==> src/rtl/branch_redirect_unit_pkg.sv <==
// Shared definitions for the branch redirect unit: repair-action bit positions,
// checkpoint layout, FSM encodings and a saturating counter helper.
package branch_redirect_unit_pkg;

    localparam int REPAIR_ACTION_W = 4;
    localparam int RA_NEED_REPAIR  = 0;
    localparam int RA_CALL         = 1;
    localparam int RA_RET          = 2;
    localparam int RA_COND         = 3;

    localparam int DEF_GHR_W      = 8;
    localparam int DEF_RAS_PTR_W  = 3;
    localparam int DEF_UPD_DEPTH  = 4;

    // Checkpoint is {rasPtr, ghr}: ghr starts at bit 0, rasPtr sits directly above it.
    localparam int CKPT_GHR_LSB   = 0;

    typedef enum logic [1:0] {
        ST_IDLE     = 2'd0,
        ST_PEND_BR  = 2'd1,
        ST_PEND_EXC = 2'd2
    } bru_state_e;

    function automatic logic [31:0] sat_inc32(input logic [31:0] value);
        return (value == 32'hFFFF_FFFF) ? value : value + 32'd1;
    endfunction

endpackage

==> src/rtl/bru_upd_fifo.sv <==
// Training-update FIFO: synchronous storage, async active-low reset, and a
// combinational drop flag for pushes that arrive while full with no pop.
module bru_upd_fifo
#(
    parameter int DEPTH  = 4,
    parameter int DATA_W = 65
)
(
    input  logic              clk,
    input  logic              rst_n,
    input  logic              enq,
    input  logic [DATA_W-1:0] enq_data,
    input  logic              deq_ready,
    output logic              head_valid,
    output logic [DATA_W-1:0] head_data,
    output logic              drop
);

    localparam int PTR_W = $clog2(DEPTH);
    localparam int CNT_W = PTR_W + 1;

    logic [DATA_W-1:0] mem_r [DEPTH];
    logic [PTR_W-1:0]  wr_ptr_r;
    logic [PTR_W-1:0]  rd_ptr_r;
    logic [CNT_W-1:0]  count_r;
    logic              full_s;
    logic              deq_s;
    logic              push_s;

    // A pop in the same cycle frees the slot, so a full FIFO still accepts.
    assign full_s     = (count_r == CNT_W'(DEPTH));
    assign head_valid = (count_r != {CNT_W{1'b0}});
    assign deq_s      = head_valid && deq_ready;
    assign push_s     = enq && (!full_s || deq_s);
    assign drop       = enq && full_s && !deq_s;
    assign head_data  = head_valid ? mem_r[rd_ptr_r] : {DATA_W{1'b0}};

    // Pointer and occupancy bookkeeping.
    always_ff @(posedge clk or negedge rst_n) begin
        if (!rst_n) begin
            wr_ptr_r <= {PTR_W{1'b0}};
            rd_ptr_r <= {PTR_W{1'b0}};
            count_r  <= {CNT_W{1'b0}};
        end else begin
            if (push_s) begin
                wr_ptr_r <= wr_ptr_r + PTR_W'(1);
            end
            if (deq_s) begin
                rd_ptr_r <= rd_ptr_r + PTR_W'(1);
            end
            case ({push_s, deq_s})
                2'b10:   count_r <= count_r + CNT_W'(1);
                2'b01:   count_r <= count_r - CNT_W'(1);
                default: count_r <= count_r;
            endcase
        end
    end

    // Entry storage; contents are qualified by head_valid so no reset is needed.
    always_ff @(posedge clk) begin
        if (push_s) begin
            mem_r[wr_ptr_r] <= enq_data;
        end
    end

endmodule

==> src/rtl/branch_redirect_unit.sv <==
// Front-end redirect/restore/training hub fed by branch amend and CP0 flush.
// Define BRU_PERF_CNT_EN to build the saturating performance counters.
module branch_redirect_unit
    import branch_redirect_unit_pkg::*;
#(
    parameter int GHR_W     = DEF_GHR_W,
    parameter int RAS_PTR_W = DEF_RAS_PTR_W,
    parameter int UPD_DEPTH = DEF_UPD_DEPTH
)
(
    input  logic                         clk,
    input  logic                         rst,
    input  logic                         CP0_excOccur_w_i,
    input  logic [31:0]                  CP0_excDest_w_i,
    input  logic                         SBA_flush_w_i,
    input  logic [31:0]                  SBA_erroVAddr_w_i,
    input  logic [31:0]                  SBA_corrDest_w_i,
    input  logic                         SBA_corrTake_w_i,
    input  logic [GHR_W+RAS_PTR_W-1:0]   SBA_checkPoint_w_i,
    input  logic [REPAIR_ACTION_W-1:0]   SBA_repairAction_w_i,
    input  logic                         FET_redirectReady_w_i,
    output logic                         BRU_redirectValid_w_o,
    output logic [31:0]                  BRU_redirectPC_w_o,
    output logic                         BRU_frontFlush_w_o,
    output logic                         BRU_restoreValid_w_o,
    output logic [GHR_W-1:0]             BRU_restoreGhr_w_o,
    output logic [RAS_PTR_W-1:0]         BRU_restoreRasPtr_w_o,
    output logic                         BRU_updValid_w_o,
    input  logic                         PRD_updReady_w_i,
    output logic [31:0]                  BRU_updPC_w_o,
    output logic [31:0]                  BRU_updDest_w_o,
    output logic                         BRU_updTake_w_o,
    output logic                         BRU_updDrop_w_o,
    output logic [31:0]                  BRU_cntSba_o,
    output logic [31:0]                  BRU_cntExc_o,
    output logic [31:0]                  BRU_cntDrop_o
);

    localparam int CKPT_PTR_LSB = CKPT_GHR_LSB + GHR_W;
    localparam int UPD_W        = 65;

    bru_state_e             state_r;
    logic                   redirect_valid_r;
    logic [31:0]            redirect_pc_r;
    logic                   front_flush_r;
    logic                   restore_valid_r;
    logic [GHR_W-1:0]       restore_ghr_r;
    logic [RAS_PTR_W-1:0]   restore_ptr_r;

    logic                   sba_evt_s;
    logic                   exc_evt_s;
    logic                   sba_capture_s;
    logic [GHR_W-1:0]       ckpt_ghr_s;
    logic [RAS_PTR_W-1:0]   ckpt_ptr_s;
    logic [GHR_W-1:0]       next_ghr_s;
    logic [RAS_PTR_W-1:0]   next_ptr_s;
    logic [31:0]            br_target_s;
    logic [UPD_W-1:0]       upd_head_s;
    logic                   upd_drop_s;

    assign sba_evt_s     = SBA_flush_w_i && SBA_repairAction_w_i[RA_NEED_REPAIR];
    assign exc_evt_s     = CP0_excOccur_w_i;
    // A pending exception redirect shadows any branch correction until accepted.
    assign sba_capture_s = sba_evt_s && !exc_evt_s && (state_r != ST_PEND_EXC);
    assign ckpt_ghr_s    = SBA_checkPoint_w_i[CKPT_GHR_LSB +: GHR_W];
    assign ckpt_ptr_s    = SBA_checkPoint_w_i[CKPT_PTR_LSB +: RAS_PTR_W];

    // Repaired history/pointer and corrected fetch target for a branch capture.
    always_comb begin
        next_ghr_s  = ckpt_ghr_s;
        next_ptr_s  = ckpt_ptr_s;
        br_target_s = SBA_erroVAddr_w_i + 32'd8;
        if (SBA_repairAction_w_i[RA_COND]) begin
            next_ghr_s = {ckpt_ghr_s[GHR_W-2:0], SBA_corrTake_w_i};
        end else begin
            next_ghr_s = ckpt_ghr_s;
        end
        if (SBA_repairAction_w_i[RA_CALL]) begin
            next_ptr_s = ckpt_ptr_s + RAS_PTR_W'(1);
        end else if (SBA_repairAction_w_i[RA_RET]) begin
            next_ptr_s = ckpt_ptr_s - RAS_PTR_W'(1);
        end else begin
            next_ptr_s = ckpt_ptr_s;
        end
        if (SBA_corrTake_w_i) begin
            br_target_s = SBA_corrDest_w_i;
        end else begin
            br_target_s = SBA_erroVAddr_w_i + 32'd8;
        end
    end

    // Redirect FSM with its registered outputs.
    always_ff @(posedge clk or negedge rst) begin
        if (!rst) begin
            state_r          <= ST_IDLE;
            redirect_valid_r <= 1'b0;
            redirect_pc_r    <= 32'd0;
            front_flush_r    <= 1'b0;
            restore_valid_r  <= 1'b0;
            restore_ghr_r    <= {GHR_W{1'b0}};
            restore_ptr_r    <= {RAS_PTR_W{1'b0}};
        end else begin
            front_flush_r   <= 1'b0;
            restore_valid_r <= 1'b0;
            if (exc_evt_s) begin
                state_r          <= ST_PEND_EXC;
                redirect_valid_r <= 1'b1;
                redirect_pc_r    <= CP0_excDest_w_i;
                front_flush_r    <= 1'b1;
            end else if (sba_capture_s) begin
                state_r          <= ST_PEND_BR;
                redirect_valid_r <= 1'b1;
                redirect_pc_r    <= br_target_s;
                front_flush_r    <= 1'b1;
                restore_valid_r  <= 1'b1;
                restore_ghr_r    <= next_ghr_s;
                restore_ptr_r    <= next_ptr_s;
            end else begin
                case (state_r)
                    ST_IDLE: begin
                        state_r <= ST_IDLE;
                    end
                    ST_PEND_BR, ST_PEND_EXC: begin
                        if (FET_redirectReady_w_i) begin
                            state_r          <= ST_IDLE;
                            redirect_valid_r <= 1'b0;
                        end
                    end
                    default: begin
                        state_r          <= ST_IDLE;
                        redirect_valid_r <= 1'b0;
                    end
                endcase
            end
        end
    end

    bru_upd_fifo #(
        .DEPTH  (UPD_DEPTH),
        .DATA_W (UPD_W)
    ) u_upd_fifo (
        .clk        (clk),
        .rst_n      (rst),
        .enq        (sba_evt_s),
        .enq_data   ({SBA_erroVAddr_w_i, SBA_corrDest_w_i, SBA_corrTake_w_i}),
        .deq_ready  (PRD_updReady_w_i),
        .head_valid (BRU_updValid_w_o),
        .head_data  (upd_head_s),
        .drop       (upd_drop_s)
    );

    assign BRU_updPC_w_o         = upd_head_s[64:33];
    assign BRU_updDest_w_o       = upd_head_s[32:1];
    assign BRU_updTake_w_o       = upd_head_s[0];
    assign BRU_updDrop_w_o       = upd_drop_s;
    assign BRU_redirectValid_w_o = redirect_valid_r;
    assign BRU_redirectPC_w_o    = redirect_pc_r;
    assign BRU_frontFlush_w_o    = front_flush_r;
    assign BRU_restoreValid_w_o  = restore_valid_r;
    assign BRU_restoreGhr_w_o    = restore_ghr_r;
    assign BRU_restoreRasPtr_w_o = restore_ptr_r;

`ifdef BRU_PERF_CNT_EN
    logic [31:0] cnt_sba_r;
    logic [31:0] cnt_exc_r;
    logic [31:0] cnt_drop_r;

    // Saturating event counters.
    always_ff @(posedge clk or negedge rst) begin
        if (!rst) begin
            cnt_sba_r  <= 32'd0;
            cnt_exc_r  <= 32'd0;
            cnt_drop_r <= 32'd0;
        end else begin
            if (sba_capture_s) begin
                cnt_sba_r <= sat_inc32(cnt_sba_r);
            end
            if (exc_evt_s) begin
                cnt_exc_r <= sat_inc32(cnt_exc_r);
            end
            if (upd_drop_s) begin
                cnt_drop_r <= sat_inc32(cnt_drop_r);
            end
        end
    end

    assign BRU_cntSba_o  = cnt_sba_r;
    assign BRU_cntExc_o  = cnt_exc_r;
    assign BRU_cntDrop_o = cnt_drop_r;
`else
    assign BRU_cntSba_o  = 32'd0;
    assign BRU_cntExc_o  = 32'd0;
    assign BRU_cntDrop_o = 32'd0;
`endif

endmodule

==> config.mk <==
export PLATFORM = asap7
export DESIGN_NAME = branch_redirect_unit
export DESIGN_NICKNAME = d
export VERILOG_FILES = /design/src/rtl/branch_redirect_unit_pkg.sv /design/src/rtl/bru_upd_fifo.sv /design/src/rtl/branch_redirect_unit.sv
export SDC_FILE = /design/constraint.sdc
export NUM_CORES = 1
export LEC_CHECK = 0
export BUFFER_PORTS_ARGS = -buffer_cell BUFx4_ASAP7_75t_R
export CELL_PAD_IN_SITES_DETAIL_PLACEMENT = 1
export CELL_PAD_IN_SITES_GLOBAL_PLACEMENT = 2
export CORE_AREA = 1 1 26.5 26.7
export CORNER = WC
export DETAILED_ROUTE_END_ITERATION = 7
export DIE_AREA = 0 0 27.5 27.7
export PLACE_DENSITY_LB_ADDON = 0.1
export SYNTH_ARGS = -nofsm -noshare
export SYNTH_HDL_FRONTEND = slang
export SYNTH_SLANG_ARGS = --single-unit
==> constraint.sdc <==
# times in ps, capacitances in fF
create_clock -name clk -period 435 [get_ports clk]
set_input_delay 43.5 -clock clk [delete_from_list [all_inputs] [get_ports clk]]
set_output_delay 43.5 -clock clk [all_outputs]
set_load 5 [all_outputs]
## Word-level counts from Yosys, hierarchy flattened

Memories as Yosys holds them, arrays and structs flattened.
Cells that the tools add are included.

- Memories kept: 1
- Bits in registers: 55
- Output and inout port bits: 209
- RAM bits: 260

Memory list:

| memory | words | bits a word | read ports | clocked after memory_dff | write ports | RTL line | RTL |
|---|---|---|---|---|---|---|---|
| u_upd_fifo.mem_r | 4 | 65 | 1 | 0 | 1 | bru_upd_fifo.sv:22 | `logic [DATA_W-1:0] mem_r [DEPTH];` |

- Reduce and logical (&&, ||, !) cells: 18
- Equality and inequality tests: 8
- Multiplexer cells: 21
- Bitwise gates (word level): 1
- Add/sub/neg operators: 7

Operators with widths:

| operator | number |
|---|---|
| $mux W32 | 3 |
| $mux W65 | 1 |
| $add A32 B4 Y32 const B | 1 |
| $mux W1 | 8 |
| $mux W2 | 4 |
| $mux W8 | 1 |
| $logic_and A1 B1 Y1 | 7 |
| $add A3 B1 Y3 const B | 2 |
| $mux W3 | 2 |
| $pmux W3 S2 | 1 |
| $sub A3 B1 Y3 const B | 2 |
| $add A2 B1 Y2 const B | 2 |
| $eq A2 B1 Y1 const B | 2 |
| $eq A2 B2 Y1 const B | 2 |
| $ne A4 B4 Y1 const B | 1 |
| $reduce_and A2 Y1 | 2 |
| $reduce_bool A2 Y1 | 2 |
| $eq A3 B3 Y1 const B | 1 |
| $logic_not A1 Y1 | 3 |
| $ne A3 B3 Y1 const B | 1 |
| $reduce_bool A3 Y1 | 1 |
| $logic_not A2 Y1 | 1 |
| $ne A2 B2 Y1 const B | 1 |
| $pmux W1 S2 | 1 |
| 3 further kinds | 3 |

## Depth between registers and ports, before layout

Gate-level depths: netlist of run 1.

- Depth in word-level cells: 6
- Depth in mapped cells: 9

## By module

A second synthesis of run 1 with hierarchy kept.

- Cell total of the unflattened synthesis: 1893
- Area total of the unflattened synthesis: 239.462 sq um

Modules (own cells, without submodules):

| module | instances | cells an instance | area each (sq um) |
|---|---|---|---|
| bru_upd_fifo | 1 | 1408 | 182.104 |
| branch_redirect_unit | 1 | 485 | 57.358 |

## Worst setup path before layout of run 1

OpenSTA, ideal clock, no wires.

- Kind: flip-flop to flip-flop
- Start: register u_upd_fifo.count_r[1]
- End: memory u_upd_fifo.mem_r[2][10]
- Path buffers: 3
- Setup time: 28.9 ps
- Path slack: 23.8 ps
- Data arrival time: 382.4 ps
- Cell stages (with the launch flop): 8
- Cell sequence: DFFASRHQNx1 BUFx3 NAND2x2 OA31x2 AND3x1 BUFx3 BUFx2 AO21x1

- Cells in the longest elaborated chain, start to end: 6
- Elaborated cells on any way between the ends: 8
- Classes of those cells: eq/ne (1); mux (2); reduce/logical (5)

Ends and longest elaborated chain:

| what | RTL line | RTL |
|---|---|---|
| start, declared | bru_upd_fifo.sv:25 | `logic [CNT_W-1:0] count_r;` |
| start signal, assigned | bru_upd_fifo.sv:43 | `count_r <= {CNT_W{1'b0}};` |
| start signal, assigned | bru_upd_fifo.sv:52 | `2'b10: count_r <= count_r + CNT_W'(1);` |
| start signal, assigned | bru_upd_fifo.sv:53 | `2'b01: count_r <= count_r - CNT_W'(1);` |
| $eq A3 B3 Y1 or $reduce_bool A3 Y1 (tied branches) | bru_upd_fifo.sv:31, bru_upd_fifo.sv:32 |  |
| $logic_not A1 Y1 or $logic_and A1 B1 Y1 (tied branches) | bru_upd_fifo.sv:34, bru_upd_fifo.sv:33 |  |
| $logic_or A1 B1 Y1 * | bru_upd_fifo.sv:34 | `assign push_s = enq && (!full_s \|\| deq_s);` |
| $logic_and A1 B1 Y1 * | bru_upd_fifo.sv:34 |  |
| $mux W1 * | bru_upd_fifo.sv:61 | `if (push_s) begin` |
| $mux W1 (implied by the code) * | bru_upd_fifo.sv:62 | `mem_r[wr_ptr_r] <= enq_data;` |
| end, declared | bru_upd_fifo.sv:22 |  |

Mark *: on every way between the ends. The rest lies on a longest branch, timed or not.

## Worst setup path after layout of run 1

- Start: register u_upd_fifo.rd_ptr_r[1]
- End: output port BRU_updPC_w_o[19]

- Cells in the longest elaborated chain, start to end: 2

Ends and longest elaborated chain:

| what | RTL line | RTL |
|---|---|---|
| start, declared | bru_upd_fifo.sv:24 | `logic [PTR_W-1:0] rd_ptr_r;` |
| start signal, assigned | bru_upd_fifo.sv:42 | `rd_ptr_r <= {PTR_W{1'b0}};` |
| start signal, assigned | bru_upd_fifo.sv:49 | `rd_ptr_r <= rd_ptr_r + PTR_W'(1);` |
| $mem_v2 Z4 W65 | n/a |  |
| $mux W65 | bru_upd_fifo.sv:36 | `assign head_data = head_valid ? mem_r[rd_ptr_r] : {DATA_W{1'b0}};` |
| end, declared | branch_redirect_unit.sv:30 | `output logic [31:0] BRU_updPC_w_o,` |

Every way passes these cells.

==> results of run 1 <==
## cell usage after synthesis (8+ instances only)
cell type,number,area [um2]
OA21x2,83,8.47
AO21x1,289,25.3
NAND2x1,156,13.6
AND2x2,9,0.787
AOI21x1,10,1.17
BUFx3,17,1.49
NOR2x1,267,23.4
DFFASRHQNx1,55,20.8
BUFx6f,16,2.33
AND4x1,15,1.53
XOR2x1,8,1.40
INVx1,202,8.84
DFFHQNx1,260,75.8
XNOR2x2,18,2.89
AND3x1,21,1.84
AO222x2,15,2.62
BUFx2,199,14.5
OA211x2,145,16.9
AO221x1,11,1.60
## metal layers
metal | part of all wire [%] | vias to the layer above | GRT usage (%) | wire length [um]
M4 | 7.1 | 218 | 2.04 | 519
M7 | 0 | - | 0 | 0
M3 | 48 | 911 | 21.2 | 3570
M6 | 0 | 0 | 0 | 0
M2 | 42 | 10300 | 25.0 | 3070
M1 | - | 6839 | - | -
M5 | 2.8 | 0 | 1.93 | 204
## kinds of logic (layout without fill, tap and decap cells)
family	Yosys count	after routing	share of synthesized area (%)
flip-flops	315	315	41.8
other	2	151	0.0378
adder cells (fa/ha/maj)	1	1	0.0568
AND/OR/NAND/NOR	490	490	19.0
buffers and inverters	438	821	12.0
AO/OA/AOI/OAI	564	564	24.8
XOR/XNOR	33	33	2.34
## registers in the layout, summed over array words and instances (netlist names)
name and count:
u_upd_fifo.mem_r 260, BRU_redirectPC_w_o 32, BRU_restoreGhr_w_o 8, BRU_restoreRasPtr_w_o 3, u_upd_fifo.count_r 3, state_r 2
u_upd_fifo.rd_ptr_r 2, u_upd_fifo.wr_ptr_r 2, BRU_frontFlush_w_o 1, BRU_redirectValid_w_o 1, BRU_restoreValid_w_o 1
## tightest hold or removal path, cell delays in order
cell and delay [ps]:
BUFx2 24, BUFx4 37, OA22x2 35, OA21x2 24
## metrics by stage
stage	utilization [%]	setup WS (ps)
after floorplan	-	23.8
after global placement	40.4	11.7
after detailed placement	40.4	10.1
after CTS	44.6	-97.8
after global routing	48.1	-111
final	48.1	-99.7
## path summary, 6_finish.rpt
check | endpoint | slack (ps)
min in group asynchronous | BRU_restoreGhr_w_o[3] | 17
min | BRU_redirectPC_w_o[7] | 7
min reg2reg | BRU_restoreGhr_w_o[5] | 84
max reg2reg | u_upd_fifo.mem_r[3][44] | -53
max | BRU_updPC_w_o[19] | -100
max in group asynchronous | u_upd_fifo.wr_ptr_r[0] | 343
## report_power, final
part,switching (mW),internal (mW)
Combinational,1.08,1.33
Sequential,0.265,1.23
Clock,0.256,0.344
## final cells by class
class / instances / area (um2) / share of cell area [%]
Multi-Input combinational cell: 1088 / 113 / 36.4
Tie cell: 151 / 6.60 / 2.13
Clock buffer: 31 / 8.85 / 2.85
Sequential cell: 315 / 96.7 / 31.1
Clock inverter: 5 / 0.481 / 0.155
Timing Repair Buffer: 583 / 69.2 / 22.3
Inverter: 202 / 8.91 / 2.87
Tap cell: 236 / 6.88 / 2.22
## repair_timing
item / CTS / global route
setup buffers: 8 / 29
pin swaps: 2 / 19
hold endpoints to repair: 296 / 2
hold buffers: 155 / 2
gates cloned: 11 / 43
endpoints found under the setup margin: 68 / 284
==> impl_metrics.tcl, run 1 <==
set metrics [dict create \
    status "finished, violations left" \
    violations "setup timing" \
    ios 327 \
    final_common_cell "AO21x1" \
    final_cell_mix "AO21x1, DFFHQNx1, BUFx2" \
    finalWorstSetupSlack_ps -99.7 \
    seq_area_frac_synth_pct 41.8 \
    ys_warn_count 1 \
    vias 18200 \
    cts_htree_levels 1 \
    rsz0062_at_grt "true" \
    cts_tree "built" \
    dpl_cell_area_um2 261 \
    remaining_drc_errors 0 \
    die_y_um 27.7 \
    clockBufferDepth 3 \
    grt_pass1_vias 16600 \
    max_slew_margin_pct 38.1 \
    dr.pass1.iters 4 \
    worstMarginPinSlew_ps 198 \
    die_w_um 27.5 \
    whs_ps 7.43 \
    grt_max_degree 56 \
    path_clk_slew_ps 25 \
    slowest_delay_ps 113 \
    worstPathCellList "INVx3, BUFx12f, OA211x2, OA21x2, BUFx4" \
    reg2regPathDepth 11 \
    p_leak_nw 4170 \
    instances_no_fill 2611 \
    rows 94 \
    holdPathStages 4 \
    gp_congestion 0.571 \
    synth.ff_latch_count 315 \
    cp_max_fo 26 \
    path_depth 5 \
    async_flop_share_pct 17.5 \
    core_um2 646 \
    yosys.cell_types.count 37 \
    grt_pass1_wl_um 9810 \
    crit_arrival_ps 491 \
    holdCritStartpoint "CP0_excDest_w_i[7]" \
    syn_inst 1843 \
    drv_cap 0 \
    antenna_left 0 \
    power.total_mw 4.51 \
    crit_start "u_upd_fifo.rd_ptr_r[1]" \
    syn_area_per_cell_um2 0.125 \
    min_period_ps 535 \
    clock_sinks 315 \
    hp-class "in2reg" \
    grt-ovfl-total 0 \
    final_area_um2 311 \
    worstSetupStartpointType "flip-flop" \
    track_usage_pct 10.3 \
    netlist_area_um2 231 \
    wire_per_inst_um 2.82 \
    ir_drop_uv 4090 \
    fillers 4218 \
    period_share_pct 123 \
    cp_top_family "buffers and inverters" \
    viasPerCell 6.98 \
    numCtsBuffers 20 \
    start_util_pct 35.8 \
    critical_path.slowest_cell "DFFASRHQNx1" \
    area_delta_synth_final_pct 34.4 \
    setup_viol 326 \
    dp_cells 2328 \
    worst-path-buf-inv 3 \
    fmax_mhz 1870 \
    drive_gt1_share_pct 42.8 \
    critical_path_required_ps 392 \
    critPathKind "reg2out" \
    endpoint_kind "primary output" \
    cts-root-buf "BUFx8" \
    clock-skew-final_ps 12.3 \
    tns_ps -15095 \
    clk_latency_ps 130 \
    synth_flop_cell "DFFHQNx1" \
    slew_violations 0 \
    pwr_density_cell_mw_per_mm2 14500 \
    dp_hpwl_um 4670 \
    n_antenna_cell 0 \
    drtIter0Drc 347 \
    dieArea_um2 762 \
    timing.rr.start "u_upd_fifo.count_r[0]" \
    hold_violations 0 \
    layout.nets 2479 \
    io_buffers 230 \
    routed_wirelength_um 7360 \
]
Power figures use the tool's default switching activity.
==> inputs of run 2 (changes only) <==
- PLACE_DENSITY_LB_ADDON: 0.1 -> 0.05
- clock period: 435 -> 610 ps (I/O delays scaled with it)
==> run 2 against run 1 <==
  * The run now ends clean
  * Clock skew grew 1.1 ps
  * Via count shrank 9.3%
  * Sequential power shrank 30%
  * Non-clock buffer count shrank 211
  * Combinational power shrank 42%
  * Global-route usage shrank 0.78 points
  * Die area is the same
  * Largest power group unchanged
  * Core utilization shrank 6.2 points
  * Flip-flop and latch count is the same
  * Design area shrank 13%
  * Worst hold slack lost 0.65 ps
  * Clock power shrank 33%
  * Highest routed layer unchanged
==> impl_metrics.tcl, run 2 (same netlist as run 1, synthesis figures left out) <==
set metrics [dict create \
    pwr_density_cell_mw_per_mm2 10600 \
    status "finished, final reports clean" \
    period_share_pct 98.6 \
    hp-class "in2reg" \
    holdCritStartpoint "SBA_corrTake_w_i" \
    clockBufferDepth 3 \
    min_period_ps 602 \
    cts_htree_levels 1 \
    start_util_pct 35.8 \
    worstPathCellList "BUFx10, NAND2x1, OA211x2, OA21x2, BUFx4" \
    drive_gt1_share_pct 32.4 \
    final_common_cell "AO21x1" \
    dp_cells 2256 \
    seq_power_share_pct 36.4 \
    critical_path.slowest_cell "DFFASRHQNx1" \
    wire_per_inst_um 2.61 \
    drv_cap 0 \
    timing.rr.start "u_upd_fifo.count_r[0]" \
    routed_wirelength_um 6270 \
    multi_input_area_um2 107 \
    cp_max_fo 68 \
    dp_hpwl_um 4320 \
    worstSetupStartpointType "flip-flop" \
    p_leak_nw 2960 \
    remaining_drc_errors 0 \
    io_buffers 230 \
    switchingPower_mw 1.03 \
    power_frac_clock_pct 14.2 \
    instances_no_fill 2400 \
    gp_congestion 0.553 \
    wl_m4_um 374 \
    tns_ps 0 \
    critical_path_required_ps 549 \
    dieArea_um2 762 \
    p_int_mw 1.82 \
    clock_sinks 315 \
    r2r_setup_slack_ps 116 \
    track_usage_pct 9.55 \
    crit_start "u_upd_fifo.rd_ptr_r[0]" \
    n_antenna_cell 0 \
    p_sw_share_pct 36.1 \
    clk_latency_ps 130 \
    max_slew_margin_pct 28.9 \
    core_um2 646 \
    fillers 4129 \
    slew_violations 0 \
    reg2regPathDepth 7 \
    grt_pass1_wl_um 9140 \
    grt_max_degree 77 \
    holdPathStages 2 \
    cts_tree "built" \
    hold_end "u_upd_fifo.mem_r[1][0]" \
    critPathKind "reg2out" \
    worstMarginPinSlew_ps 228 \
    layout.nets 2269 \
    area_delta_synth_final_pct 16.9 \
    comb_power_share_pct 49.4 \
    crit_arrival_ps 541 \
    fmax_mhz 1660 \
    antenna_left 0 \
    cts-root-buf "BUFx8" \
    drtIter0Drc 295 \
    final_cell_mix "AO21x1, NOR2x1, DFFHQNx1" \
    die_y_um 27.7 \
    grt-ovfl-total 0 \
    setup_viol 0 \
    numCtsBuffers 21 \
    grt_pass1_vias 15500 \
    dr_wl_m3_um 2990 \
    rows 94 \
    viasPerCell 6.89 \
    wl_m2_um 2660 \
    ios 327 \
    top_register "u_upd_fifo.mem_r" \
    slowest_delay_ps 125 \
    final_area_um2 270 \
    endpoint_kind "primary output" \
    dr.pass1.iters 4 \
    hold_violations 0 \
    rsz0062_at_grt "true" \
    die_w_um 27.5 \
    seq_area_um2 96.7 \
    ir_drop_uv 2820 \
    dpl_cell_area_um2 253 \
    clock-skew-final_ps 13.4 \
    reg2reg_to "u_upd_fifo.mem_r[2][57]" \
    vias 16500 \
    path_clk_slew_ps 25 \
    largest_reg_flops 260 \
]
[run 2: worst max-delay path by stage]
stage	to	slack (ps)	depth (start not counted)
floorplan	BRU_updPC_w_o[22]	185	6
global placement	u_upd_fifo.mem_r[2][61]	113	6
detailed placement	u_upd_fifo.mem_r[2][57]	102	6
CTS	BRU_updPC_w_o[6]	3	4
global route	BRU_updDest_w_o[5]	-5	6
finish	BRU_updPC_w_o[0]	8	5
[run 2: per-stage QoR]
step                hold WS (ps)  total power [mW]  utilization [%]  setup WS (ps)
finish                      6.78              2.85             41.9           8.28
global route               0.254              2.97             41.9          -4.80
CTS                       0.0128              2.87             41.7           3.11
detailed placement          85.2              2.45             39.2            102
global placement            83.5              2.44             39.2            113
floorplan                   32.8              2.15                -            185
[run 2: worst max-delay path, delay by kind of cell, from the launching register on]
| family | cells | cell delay, ps |
|---|---|---|
| DFF | 1 | 125 |
| buffers and inverters | 2 | 116 |
| AOI/OAI and AO/OA | 2 | 79 |
| and+or+nand+nor | 1 | 44 |
[run 2: cell type report]
cell class | instances | area share [%]
tie | 151 | 2.44
inverter | 202 | 3.28
clock buffer | 31 | 3.04
multi-input combinational | 1088 | 39.5
timing repair buffer | 372 | 13.1
clock inverter | 5 | 0.275
tap | 236 | 2.55
sequential | 315 | 35.8
[run 2: power by group through the flow]
stage                     registers (mW)  logic [mW]  clock network, mW
after detailed placement            1.06        1.39                  0
after global placement              1.06        1.39                  0
after global routing                1.05        1.49              0.428
final                               1.04        1.41              0.404
after CTS                           1.04        1.41              0.413
after floorplan                     1.04        1.12                  0
[run 2: per-layer routing]
metal	share of wire, %	vias up	track usage (%)
M7	0	-	0
M6	0	0	0
M5	4.0	0	2.06
M4	6.0	239	2.05
M3	48	766	19.6
M2	42	9114	22.7
M1	-	6420	-
[run 2: timing repair]
item / CTS / global route
hold buffers: 92 / 9
gates cloned: 0 / 1
endpoints found under the hold margin: 340 / 15
endpoints found under the setup margin: 65 / 65
gates resized for setup: 12 / 7
setup buffers: 1 / 5
==> inputs of run 3 (changes only) <==
- MAX_ROUTING_LAYER: not set -> M5
- REMOVE_ABC_BUFFERS: not set -> 1
==> run 3 against run 2 <==
  * Setup slack better by 14 ps
  * Non-clock buffer count up 7
  * Cell count up 0.29%
  * Design area about the same
  * Critical path depth up 1
  * Die area unchanged
  * Clock-buffer cell count up 3
  * Largest cell class unchanged
==> impl_metrics.tcl, run 3 (same netlist as run 1, synthesis figures left out) <==
set metrics [dict create \
    status "finished, final reports clean" \
    path_clk_slew_ps 23 \
    cts_htree_levels 1 \
    rows 94 \
    critical_path.slowest_cell "DFFASRHQNx1" \
    remaining_drc_errors 0 \
    cts-root-buf "BUFx8" \
    cp_max_fo 48 \
    fillers 4106 \
    holdPathStages 3 \
    fmax_mhz 1700 \
    slew_violations 0 \
    min_period_ps 588 \
    layout.nets 2275 \
    dr_wl_m3_um 2820 \
    clock_sinks 315 \
    drv_cap 0 \
    worstPathCellList "BUFx5, BUFx12f, NAND2x1, OA211x2, OA21x2, BUFx4" \
    slowest_delay_ps 95 \
    postLayoutCoreUtil_pct 41.9 \
    drtIter0Drc 416 \
    reg2regPathDepth 7 \
    p_leak_nw 2970 \
    dr.pass1.iters 4 \
    clock-skew-final_ps 13.5 \
    grt_pass1_vias 15800 \
    period_share_pct 96.3 \
    track_usage_pct 12.1 \
    start_util_pct 35.8 \
    reg2reg_to "BRU_redirectPC_w_o[28]" \
    whs_ps 7.92 \
    viasPerCell 6.82 \
    ir_drop_uv 2670 \
    holdCritStartpoint "SBA_erroVAddr_w_i[2]" \
    timing.rr.start "state_r[0]" \
    wl_m4_um 328 \
    pwr_density_cell_mw_per_mm2 10500 \
    clk_latency_ps 130 \
    ios 327 \
    grt_max_degree 67 \
    rsz0062_at_grt "false" \
    area_delta_synth_final_pct 16.9 \
    cts_tree "built" \
    worst-path-buf-inv 3 \
    endpoint_kind "primary output" \
    io_buffers 230 \
    hold_end "u_upd_fifo.mem_r[3][35]" \
    routed_wirelength_um 6010 \
    critical_path_required_ps 549 \
    wire_per_inst_um 2.50 \
    core_um2 646 \
    final_common_cell "AO21x1" \
    worstSetupStartpointType "flip-flop" \
    cp_top_family "buffers and inverters" \
    drive_gt1_share_pct 32.7 \
    multi_input_area_um2 107 \
    wl_m2_um 2650 \
    top_register "u_upd_fifo.mem_r" \
    largest_reg_flops 260 \
    clockBufferDepth 3 \
    numCtsBuffers 20 \
    setup_viol 0 \
    n_antenna_cell 0 \
    crit_arrival_ps 527 \
    grt_pass1_wl_um 9010 \
    hp-class "in2reg" \
    dieArea_um2 762 \
    die_y_um 27.7 \
    final_cell_mix "AO21x1, NOR2x1, DFFHQNx1" \
    seq_area_um2 96.7 \
    max_slew_margin_pct 34.6 \
    critPathKind "reg2out" \
    grt-ovfl-total 0 \
    r2r_setup_slack_ps 134 \
    antenna_left 0 \
    worstMarginPinSlew_ps 209 \
    dp_hpwl_um 4060 \
    finalWorstSetupSlack_ps 22.3 \
    dp_slack_ps 102 \
    vias 16400 \
    die_w_um 27.5 \
    gp_congestion 0.591 \
    hold_violations 0 \
]
[run 3: cell count changes in the layout (fill, tap and decap cells not counted), sizes merged]
| cell | change |
|---|---|
| BUF | +10 |
| INV | -2 |
| CKINVDC | -1 |
[run 3: how the worst max path moves through the flow]
stage / from / to / slack, ps / depth (start not counted)
3_3_place_gp: u_upd_fifo.count_r[1] / u_upd_fifo.mem_r[3][33] / 112 / 7
3_5_place_dp: u_upd_fifo.count_r[1] / u_upd_fifo.mem_r[3][51] / 102 / 7
2_1_floorplan: u_upd_fifo.rd_ptr_r[0] / BRU_updPC_w_o[19] / -1256 / 4
6_report: u_upd_fifo.rd_ptr_r[0] / BRU_updPC_w_o[5] / 22 / 6
4_1_cts: u_upd_fifo.rd_ptr_r[0] / BRU_updDest_w_o[23] / -1 / 6
5_1_grt: u_upd_fifo.rd_ptr_r[1] / BRU_updPC_w_o[5] / 1 / 4
[run 3: per-stage QoR]
stage / total power, mW / instance area [um2] / TNS (ps) / instances
2_1_floorplan: 2.10 / 219 / -200567 / 1756
3_3_place_gp: 2.45 / 254 / 0 / 2268
3_5_place_dp: 2.46 / 254 / 0 / 2268
4_1_cts: 2.85 / 269 / -5.94 / 2402
5_1_grt: 2.94 / 270 / 0 / 2407
6_report: 2.83 / 270 / 0 / 2407
[run 3: routing by layer]
layer / part of all wire (%) / track usage (%) / up-vias
M7: 0 / - / -
M6: 0 / - / 0
M5: 3.6 / 1.94 / 0
M4: 5.5 / 1.78 / 204
M3: 47 / 18.8 / 663
M2: 44 / 22.7 / 9108
M1: - / - / 6431
[run 3: repair_timing]
item | in CTS | in global routing
hold buffers | 95 | 5
gates resized for setup | 4 | 20
endpoints found under the setup margin | 46 | 65
setup buffers | 3 | 0
endpoints found under the hold margin | 326 | 9
[run 3: layout make-up]
type                            count  area share [%]
Multi-Input combinational cell   1088            39.5
Tap cell                          236            2.55
Clock inverter                      2          0.0701
Timing Repair Buffer              379            13.4
Clock buffer                       34            2.97
Inverter                          202            3.30
Sequential cell                   315            35.8
Tie cell                          151            2.44
[run 3: report_power, final]
group	internal [mW]	switching (mW)	leakage [nW]	total (mW)
logic	0.722	0.684	1880	1.41
clock network	0.211	0.173	171	0.384
registers	0.875	0.162	927	1.04
[run 3: tightest hold or removal path: cells and delay by family]
| family | cells | cell delay, ps |
|---|---|---|
| AOI/OAI and AO/OA | 1 | 33 |
| buffers and inverters | 2 | 64 |
